**src/rtl/qsn_left_len17.sv**
```systemverilog
// Left (inverse) cyclic shifter for 17-element vectors, 2-rank pipelined.
// Define QSN_LEFT_OUTREG_BYPASS_EN to drop rank B (1-cycle latency).
module qsn_left_len17 #(
  parameter int MSG_W = 1,
  parameter int SEL_W = 5
) (
  input  logic               sys_clk,
  input  logic               rstn,
  input  logic               en,
  input  logic               in_valid,
  input  logic [17*MSG_W-1:0] sw_in,
  input  logic [SEL_W-1:0]   sel,
  output logic [17*MSG_W-1:0] sw_out,
  output logic               out_valid,
  output logic               sel_err
);

  localparam int N  = 17;
  localparam int VW = N * MSG_W;

  typedef logic [VW-1:0] vec_t;

  function automatic vec_t rotl(input vec_t v, input int amt);
    vec_t r;
    r = '0;
    for (int i = 0; i < N; i++) begin
      r[i*MSG_W +: MSG_W] = v[((i + amt) % N)*MSG_W +: MSG_W];
    end
    return r;
  endfunction

  logic in_err;
  vec_t s16;
  vec_t s8;
  vec_t a_in;

  assign in_err = (sel > SEL_W'(16));

  // Out-of-range slots carry zeros so the later stages need no extra gating.
  always_comb begin
    s16  = sel[4] ? rotl(sw_in, 16) : sw_in;
    s8   = sel[3] ? rotl(s16, 8) : s16;
    a_in = in_err ? '0 : s8;
  end

  vec_t       a_data;
  logic [2:0] a_sel;
  logic       a_valid;
  logic       a_err;

  always_ff @(posedge sys_clk or negedge rstn) begin
    if (!rstn) begin
      a_data  <= '0;
      a_sel   <= '0;
      a_valid <= 1'b0;
      a_err   <= 1'b0;
    end else if (en) begin
      a_data  <= a_in;
      a_sel   <= sel[2:0];
      a_valid <= in_valid;
      a_err   <= in_valid & in_err;
    end
  end

  vec_t s4;
  vec_t s2;
  vec_t s1;

  always_comb begin
    s4 = a_sel[2] ? rotl(a_data, 4) : a_data;
    s2 = a_sel[1] ? rotl(s4, 2) : s4;
    s1 = a_sel[0] ? rotl(s2, 1) : s2;
  end

`ifdef QSN_LEFT_OUTREG_BYPASS_EN
  assign sw_out    = s1;
  assign out_valid = a_valid;
  assign sel_err   = a_err;
`else
  vec_t b_data;
  logic b_valid;
  logic b_err;

  always_ff @(posedge sys_clk or negedge rstn) begin
    if (!rstn) begin
      b_data  <= '0;
      b_valid <= 1'b0;
      b_err   <= 1'b0;
    end else if (en) begin
      b_data  <= s1;
      b_valid <= a_valid;
      b_err   <= a_err;
    end
  end

  assign sw_out    = b_data;
  assign out_valid = b_valid;
  assign sel_err   = b_err;
`endif

endmodule

```
**config.mk**
```make
export PLATFORM = asap7
export DESIGN_NAME = qsn_left_len17
export DESIGN_NICKNAME = d
export VERILOG_FILES = /design/src/rtl/qsn_left_len17.sv
export SDC_FILE = /design/constraint.sdc
export NUM_CORES = 1
export LEC_CHECK = 0
export CAP_MARGIN = 5
export CORE_ASPECT_RATIO = 2
export CORE_MARGIN = 1
export CORE_UTILIZATION = 30
export CORNER = WC
export DETAILED_ROUTE_END_ITERATION = 6
export DONT_BUFFER_PORTS = 1
export PLACE_DENSITY_LB_ADDON = 0.08
export RECOVER_POWER = 25
export SKIP_LAST_GASP = 1
export SLEW_MARGIN = 20
export SYNTH_ARGS = -nofsm -noshare
export SYNTH_HDL_FRONTEND = slang
export SYNTH_SLANG_ARGS = --single-unit
```
**constraint.sdc**
```tcl
# times in ps, capacitances in fF
create_clock -name sys_clk -period 340 [get_ports sys_clk]
set_clock_uncertainty 10 [all_clocks]
set_input_delay 68 -clock sys_clk [delete_from_list [all_inputs] [get_ports sys_clk]]
set_output_delay 68 -clock sys_clk [all_outputs]
set_load 2 [all_outputs]
```
==> metrics.txt, run 1 <==
status complete, but fails checks; MaxCap Viol Count 0; GP Congestion 0.5536; Max IR drop VDD 2.238 mV; H-tree depth 2; share of cells above drive strength 1 38.22%; Worst-Skew Late Latency 82 ps; largest net degree at the start of global routing 45; first-pass GRT wire length 1508 um; Post-DP Area 43.42 um^2; drt initial violations 100; Antenna Nets Post-Route 0; number of synthesized register bits 41; largest family of logic cells by synthesized area compound AO/OA/AOI/OAI gates; post-CTS setup buffers 0; vias in the first global route 2909; Clk network pwr share 22.2%; count of cell types in the netlist 20; Die Wd 10.16 um; fin crit share 106.7%; critical-path maximum fanout 32; Reg area 15.54 um^2; fill count 707; Synth Warn # 1; drt drc 0; M4 wire len 52 um; final instance area 47.98 um^2; DRT Wirelength 963 um; Routed M2 length 311 um; initial core utilization 30.47%; most frequent cell after synthesis INVx1; post-route setup slack -22.81 ps; Comb power frac 37.9%; # rows 60; clock-pin transition on the worst setup and hold timing paths 35 ps; Post-layout nets 408; leakage power 414.6 nW; sw frac 33.88%; clk sinks 41; worst path cell trace BUFx10 -> BUFx3 -> OA211x2 -> AO21x1 -> OA222x2; failing checks setup timing; sequential share of power 40.0%; Post-Syn Area 39.98 um^2; Syn Inst Count 298; WP data required 405 ps; Area Growth Syn to Fin 20.02%; Fin. Hold Viols 0; adder-cell area share of the yosys netlist 0%; Tot Pwr 0.0003052 W; via count 3022; compound-gate portion of the synthesized area 37.93%; # IOs 45; gr usage total 6.560%; Yosys top cell area share 38.88%; worst slew pin tran 246.8 ps; RSZ-0062 raised after global routing yes; Worst Hold Class input port to flip-flop; GRT overflow 0; Final Max Tran Viols 0; Detailed Place HPWL 707.3 um; routed length on M3 557 um; Die ar. 186.2 um^2; simple-gate portion of the synthesized area 10.10%; fmax 2756 MHz; Syn Area/Cell 0.1342 um^2; worst setup path class flip-flop to flip-flop; Sw Pwr 0.0001034 W; Core ar. 131.2 um^2; Crit path arrival time 428 ps; Die Y 18.32 um; total CTS buffers 5; CP endpoint kind flip-flop; Buf/Inv on CP 2; final setup fails 17; Pre-antenna DRT Iters 4; Slowest-stage cell, CP DFFASRHQNx1; TritonCTS clock tree done; CP peak stage delay 97 ps; pwr/cell area 6360 nW/um^2; Area contributors post-synth DFFASRHQNx1 (39%), OA211x2 (10%), AO21x1 (8.5%), NAND2x1 (8.3%), OA222x2 (7.4%); Yosys top cell by area DFFASRHQNx1; Relative slew margins 22.89%; Max clock buf depth 2; ys flop type DFFASRHQNx1; Internal 0.0002014 W; multi-input gate area in the final layout 19.20 um^2; type of origin of the critical path flip-flop; via/cell ratio 6.020; Seq/Total Area, Yosys 38.88%; Routed wire per std cell 1.918 um; post-synthesis xor/xnor area fraction 0%; crit path time final 362.8 ps; CP top delay family compound AO/OA/AOI/OAI gates; synth cell count leaders INVx1 (56), DFFASRHQNx1 (41), AO21x1 (39), NAND2x1 (38), OA211x2 (35); Buffers on Ports 0; Ant. Diodes 0; Async SR Flop Fraction 100.0%; Clock Root Buffer BUFx4
## power groups by stage
stage | clock network, W | registers (W) | logic (W)
after floorplan | 0 | 0.000123 | 0.0000970
after global placement | 0 | 0.000125 | 0.0000995
after detailed placement | 0 | 0.000125 | 0.0000997
after CTS | 0.0000696 | 0.000122 | 0.000117
after global routing | 0.0000726 | 0.000123 | 0.000123
final | 0.0000677 | 0.000122 | 0.000116
## kinds of logic (layout without fill, tap and decap cells)
group,after synthesis,in the layout
other,1,41
DFF,41,41
and+or+nand+nor,46,46
buffers and inverters,80,124
AOI/OAI and AO/OA,130,130
## metrics by stage
stage	hold slack [ps]	std cells	setup slack, ps	setup TNS [ps]	util (%)
floorplan	29.75	338	1.402	0	-
global placement	31.61	444	-23.02	-289.9	33.09
detailed placement	31.61	444	-24.73	-328.1	33.09
CTS	0.4239	502	-22.34	-254.3	36.62
global route	0.3375	502	-32.56	-481.5	36.57
finish	4.978	502	-22.81	-295.3	36.57
## placed cells by master (no fill, tap or decap), drive strengths merged, types with 16 or more instances in the layout
cell and n:
NAND2 38, AO21 39, OA21 22, TIEHI 41, INV 58, OAI22 16, OA211 35, OA222 17
BUF 66, DFFASRHQN 41
## timing repair
item,CTS,global route
endpoints found under the setup margin,17,17
hold buffers,51,0
endpoints found under the hold margin,82,0
## registers in the layout, indices dropped and copies added, names as in the netlist
| name | flops |
|---|---|
| a_data | 17 |
| a_err | 1 |
| a_sel | 3 |
| a_valid | 1 |
| out_valid | 1 |
| sel_err | 1 |
| sw_out | 17 |
## worst reg2reg max path, stage delays in order (launching register included)
cell and delay [ps]:
DFFASRHQNx1 97, BUFx10 57, BUFx3 48, OA211x2 52, AO21x1 42, OA222x2 51
## metal layers
| metal | vias to the layer above | track usage (%) | part of all wire, % |
|---|---|---|---|
| M1 | 1173 | - | - |
| M2 | 1676 | 12.15 | 32 |
| M3 | 136 | 15.65 | 58 |
| M4 | 37 | 1.433 | 5.4 |
| M5 | 0 | 2.128 | 4.4 |
| M6 | 0 | 0 | 0 |
| M7 | - | 0 | 0 |
## path summary, 6_finish.rpt
kind | start | endpoint | slack (ps) | depth (start not counted)
worst max-delay path | a_sel[1] | sw_out[3] | -23 | 5
worst min-delay path | en | a_sel[1] | 5 | 2
worst max register to register | a_sel[1] | sw_out[3] | -23 | 5
worst min register to register | a_sel[0] | a_sel[0] | 108 | 2
max in group asynchronous | rstn | a_data[11] | 122 | 4
min in group asynchronous | rstn | a_data[6] | 63 | 3
## final cells by class
class	count	share of cell area, %
Clock inverter	1	0.1519
Multi-Input combinational cell	176	40.02
Sequential cell	41	32.39
Clock buffer	6	1.489
Timing Repair Buffer	60	9.663
Inverter	57	5.257
Tap cell	120	7.293
Tie cell	41	3.737
(Power assumes the default switching activity.)
==> run 2: changes to the inputs <==
Settings changed: PLACE_DENSITY from default to 0.57, PLACE_DENSITY_LB_ADDON 0.08 to default.
==> run 2 against run 1 <==
Compared with the run above: the run still ends with setup timing unresolved; sequential power hardly changed; clock power is 0.9% higher; register-to-register slack hardly changed; worst hold slack worse by 0.68 ps; maximum frequency is 0.23% higher; core utilization is 0.13 points higher; clock-buffer cell count is 1 higher; sequential cell count stayed put; combinational power hardly changed; largest cell class unchanged.
==> metrics.txt, run 2 (synthesis results as in run 1) <==
Fin. Hold Viols 0; R2R Setup Slk -22 ps; Buffers on Ports 0; fmax 2763 MHz; via count 3024; drt initial violations 113; Die ar. 186.2 um^2; Antenna Nets Post-Route 0; initial core utilization 30.47%; Max IR drop VDD 1.380 mV; GRT overflow 0; largest net degree at the start of global routing 45; final instance area 48.16 um^2; GP Congestion 0.5305; CP startpoint a_sel[1]; Max clock buf depth 2; Crit path arrival time 429 ps; Routed M2 length 294 um; source of the worst hold timing path en; H-tree depth 2; Area Growth Syn to Fin 20.46%; total CTS buffers 5; RSZ-0062 raised after global routing yes; via/cell ratio 5.976; Worst-Skew Late Latency 82 ps; fill count 695; critical-path maximum fanout 30; Critical path destination sw_out[12]; Routed wire per std cell 1.792 um; Final Max Tran Viols 0; r2r worst-path depth 5; Detailed Place HPWL 662.1 um; Final Core Density 36.70%; routed length on M3 514 um; leakage power 415.2 nW; worst slew pin tran 272.9 ps; reg2reg start a_sel[1]; Tot Pwr 0.0003052 W; Die Wd 10.16 um; Core ar. 131.2 um^2; Post-layout nets 411; # IOs 45; Die Y 18.32 um; first-pass GRT wire length 1403 um; Worst Hold Class input port to flip-flop; fin crit share 106.5%; Post-DP Area 43.55 um^2; share of cells above drive strength 1 38.86%; pwr/cell area 6338 nW/um^2; clock-pin transition on the worst setup and hold timing paths 35 ps; status complete, but fails checks; gr usage total 6.060%; commonest non-fill, non-tap cells in the layout BUFx2 (60), INVx1 (55), DFFASRHQNx1 (41), TIEHIx1 (41), AO21x1 (39); r2r endpoint sw_out[12]; final setup fails 17; drt drc 0; Clock Root Buffer BUFx4; crit path time final 362.0 ps; clk sinks 41; multi-input gate area in the final layout 19.20 um^2; M4 wire len 57 um; post-route setup slack -21.97 ps; worst setup path class flip-flop to flip-flop; TritonCTS clock tree done; WP data required 407 ps; # rows 60; CP endpoint kind flip-flop; commonest non-fill, non-tap cell in the layout BUFx2; failing checks setup timing; vias in the first global route 2839; MaxCap Viol Count 0; Relative slew margins 14.72%; Reg area 15.54 um^2; DRT Wirelength 907 um; worst slack at placement -20.72 ps; type of origin of the critical path flip-flop; Ant. Diodes 0; Pre-antenna DRT Iters 3
run 2: cell types whose count changed in the layout (fill, tap and decap cells not counted), sizes merged:
cell  previous run  this run
BUF             66        70
run 2: worst min path at each step:
| stage | to | depth (start not counted) |
|---|---|---|
| final | a_sel[2] | 2 |
| after global routing | a_sel[2] | 2 |
| after CTS | a_err | 2 |
| after detailed placement | a_data[14] | 0 |
| after global placement | a_data[14] | 0 |
| after floorplan | a_data[0] | 0 |
run 2: layout make-up:
class                           count  share of cell area, %
Clock buffer                        7                  1.574
Clock inverter                      1                 0.1514
Inverter                           57                  5.238
Multi-Input combinational cell    176                  39.87
Sequential cell                    41                  32.27
Tap cell                          120                  7.266
Tie cell                           41                  3.724
Timing Repair Buffer               63                  9.900
run 2: repair_timing:
action / CTS / global route
hold endpoints to repair: 81 / 3
setup endpoints to repair: 17 / 17
setup buffers: 0 / 0
hold buffers: 47 / 4
run 2: critical path, stage by stage, from the launching register on:
cell	delay, ps
DFFASRHQNx1	97
BUFx10	56
BUFx2	49
OA211x2	51
AO21x1	40
OA222x2	50
run 2: metrics by stage:
step	hold WS, ps	TNS [ps]	std cells
final	4.300	-266.1	506
after CTS	0.1556	-196.3	502
after detailed placement	32.27	-267.1	447
after global routing	0.4250	-324.8	506
after floorplan	29.75	0	338
after global placement	32.15	-234.0	447
run 2: per-layer routing:
layer | vias up | part of all wire [%] | global-route usage (%)
M1 | 1180 | - | -
M2 | 1694 | 32 | 11.18
M3 | 122 | 57 | 14.05
M4 | 28 | 6.3 | 1.814
M5 | 0 | 4.5 | 2.084
M6 | 0 | 0 | 0
M7 | - | 0 | 0
run 2: report_power, final:
part            total, W  internal [W]  switching [W]
clock network  0.0000683     0.0000317      0.0000365
registers       0.000122      0.000111      0.0000107
logic           0.000115     0.0000588      0.0000557
total           0.000305      0.000202       0.000103
==> run 3: changes to the inputs <==
Settings changed: PLACE_DENSITY 0.57 to 0.58.
==> run 3 against run 2 <==
Compared with the run above: setup slack lost 4.5 ps; largest cell class unchanged; cell area is 0.85% higher; first-iteration DRC count down 50%; worst hold slack better by 1.6 ps; sequential share of layout area down 0.27 points; maximum frequency is 1.2% lower; the run still ends with setup timing unresolved.
==> metrics.txt, run 3 (synthesis results as in run 1) <==
status complete, but fails checks; failing checks setup timing; Area Growth Syn to Fin 21.48%; final setup fails 17; commonest non-fill, non-tap cells in the layout BUFx2 (59), INVx1 (55), DFFASRHQNx1 (41), TIEHIx1 (41), AO21x1 (39); leakage power 423.7 nW; gr usage total 5.916%; GRT overflow 0; TritonCTS clock tree done; r2r endpoint sw_out[9]; RSZ-0062 raised after global routing yes; r2r worst-path depth 5; Die ar. 186.2 um^2; pwr/cell area 6351 nW/um^2; largest net degree at the start of global routing 45; Antenna Nets Post-Route 0; post-CTS setup buffers 0; MaxCap Viol Count 0; Pre-antenna DRT Iters 4; crit path time final 366.5 ps; worst slew pin tran 265.8 ps; CP endpoint kind flip-flop; first-pass GRT wire length 1381 um; Routed wire per std cell 1.745 um; Max clock buf depth 2; worst setup path class flip-flop to flip-flop; share of cells above drive strength 1 39.33%; Tot Pwr 0.0003084 W; fmax 2729 MHz; # rows 60; Relative slew margins 16.94%; post-route setup slack -26.45 ps; Die Y 18.32 um; source of the worst hold timing path en; Final Max Tran Viols 0; Die Wd 10.16 um; fill count 665; H-tree depth 2; worst hold slack 5.928 ps; clock-pin transition on the worst setup and hold timing paths 39 ps; initial core utilization 30.47%; hold path depth 2; # IOs 45; via/cell ratio 5.941; Fin. Hold Viols 0; Post-layout nets 414; Clock Root Buffer BUFx4; R2R Setup Slk -26 ps; via count 3024; Buffers on Ports 0; commonest non-fill, non-tap cell in the layout BUFx2; fin crit share 107.8%; WP data required 407 ps; CP peak stage delay 116 ps; GP Congestion 0.5541; Worst Hold Class input port to flip-flop; critical-path maximum fanout 10; drt initial violations 56; Hold EP sel_err; Worst-Skew Late Latency 84 ps; Placed Cells 448; clk sinks 41; Finished Layout Cells 509; Max IR drop VDD 1.638 mV; DRT Wirelength 888 um; total CTS buffers 5; Detailed Place HPWL 644.8 um; drt drc 0; final instance area 48.57 um^2; Post-DP Area 43.78 um^2; Crit path arrival time 433 ps; Core ar. 131.2 um^2; vias in the first global route 2766; worst path cell trace BUFx6f -> BUFx2 -> OA211x2 -> AO21x1 -> OA222x2; type of origin of the critical path flip-flop; Slowest-stage cell, CP DFFASRHQNx1; reg2reg start a_sel[1]; Ant. Diodes 0
[run 3: cell types whose count changed in the layout (fill, tap and decap cells not counted)]
cell | before | now
BUFx8 | 1 | 0
INVx3 | 1 | 2
BUFx2 | 60 | 59
BUFx6f | 0 | 4
[run 3: how the worst max path moves through the flow]
stage / start / end / slack (ps) / cells after the start
floorplan: a_sel[2] / sw_out[6] / 1 / 4
global placement: a_sel[1] / sw_out[10] / -22 / 5
detailed placement: a_sel[1] / sw_out[9] / -26 / 5
CTS: a_sel[1] / sw_out[9] / -24 / 5
global route: a_sel[1] / sw_out[10] / -33 / 5
finish: a_sel[1] / sw_out[9] / -26 / 5
[run 3: power by group]
part / internal [W] / switching (W) / leakage [nW]
clock network: 0.0000324 / 0.0000378 / 14.6
registers: 0.000111 / 0.0000105 / 96.8
logic: 0.0000599 / 0.0000561 / 312
total: 0.000204 / 0.000104 / 424
[run 3: critical path, delay by kind of cell (launching register included)]
family | cells | cell delay, ps
DFF | 1 | 116
buffers and inverters | 2 | 91
AOI/OAI and AO/OA | 3 | 140
[run 3: per-stage QoR]
stage	util [%]	setup slack [ps]	setup TNS (ps)
floorplan	-	1.402	0
global placement	33.37	-22.09	-272.6
detailed placement	33.37	-26.50	-338.2
CTS	37.01	-23.75	-301.7
global route	37.01	-33.45	-457.8
finish	37.01	-26.45	-341.1
[run 3: area by class of cell]
cell class	count	area (um^2)	share of cell area, %
well taps	120	3.499	7.205
multi-input cells	176	19.20	39.54
clock buffers	6	0.7144	1.471
repair buffers	66	5.147	10.60
tie cells	41	1.793	3.693
clock inverters	2	0.1458	0.3002
inverters	57	2.522	5.194
flip-flops and latches	41	15.54	32.00
[run 3: what timing repair did]
item	in CTS	in global routing
pin swaps	0	0
endpoints found under the hold margin	82	1
hold buffers	52	1
endpoints found under the setup margin	17	17
[run 3: layer usage]
layer | wire (um) | share of wire [%] | vias to the layer above | GRT usage [%]
M7 | 0 | 0 | - | 0
M6 | 0 | 0 | 0 | 0
M5 | 43 | 4.8 | 0 | 2.171
M4 | 56 | 6.3 | 30 | 2.038
M3 | 492 | 55 | 112 | 13.09
M2 | 297 | 33 | 1696 | 11.36
M1 | - | - | 1186 | -
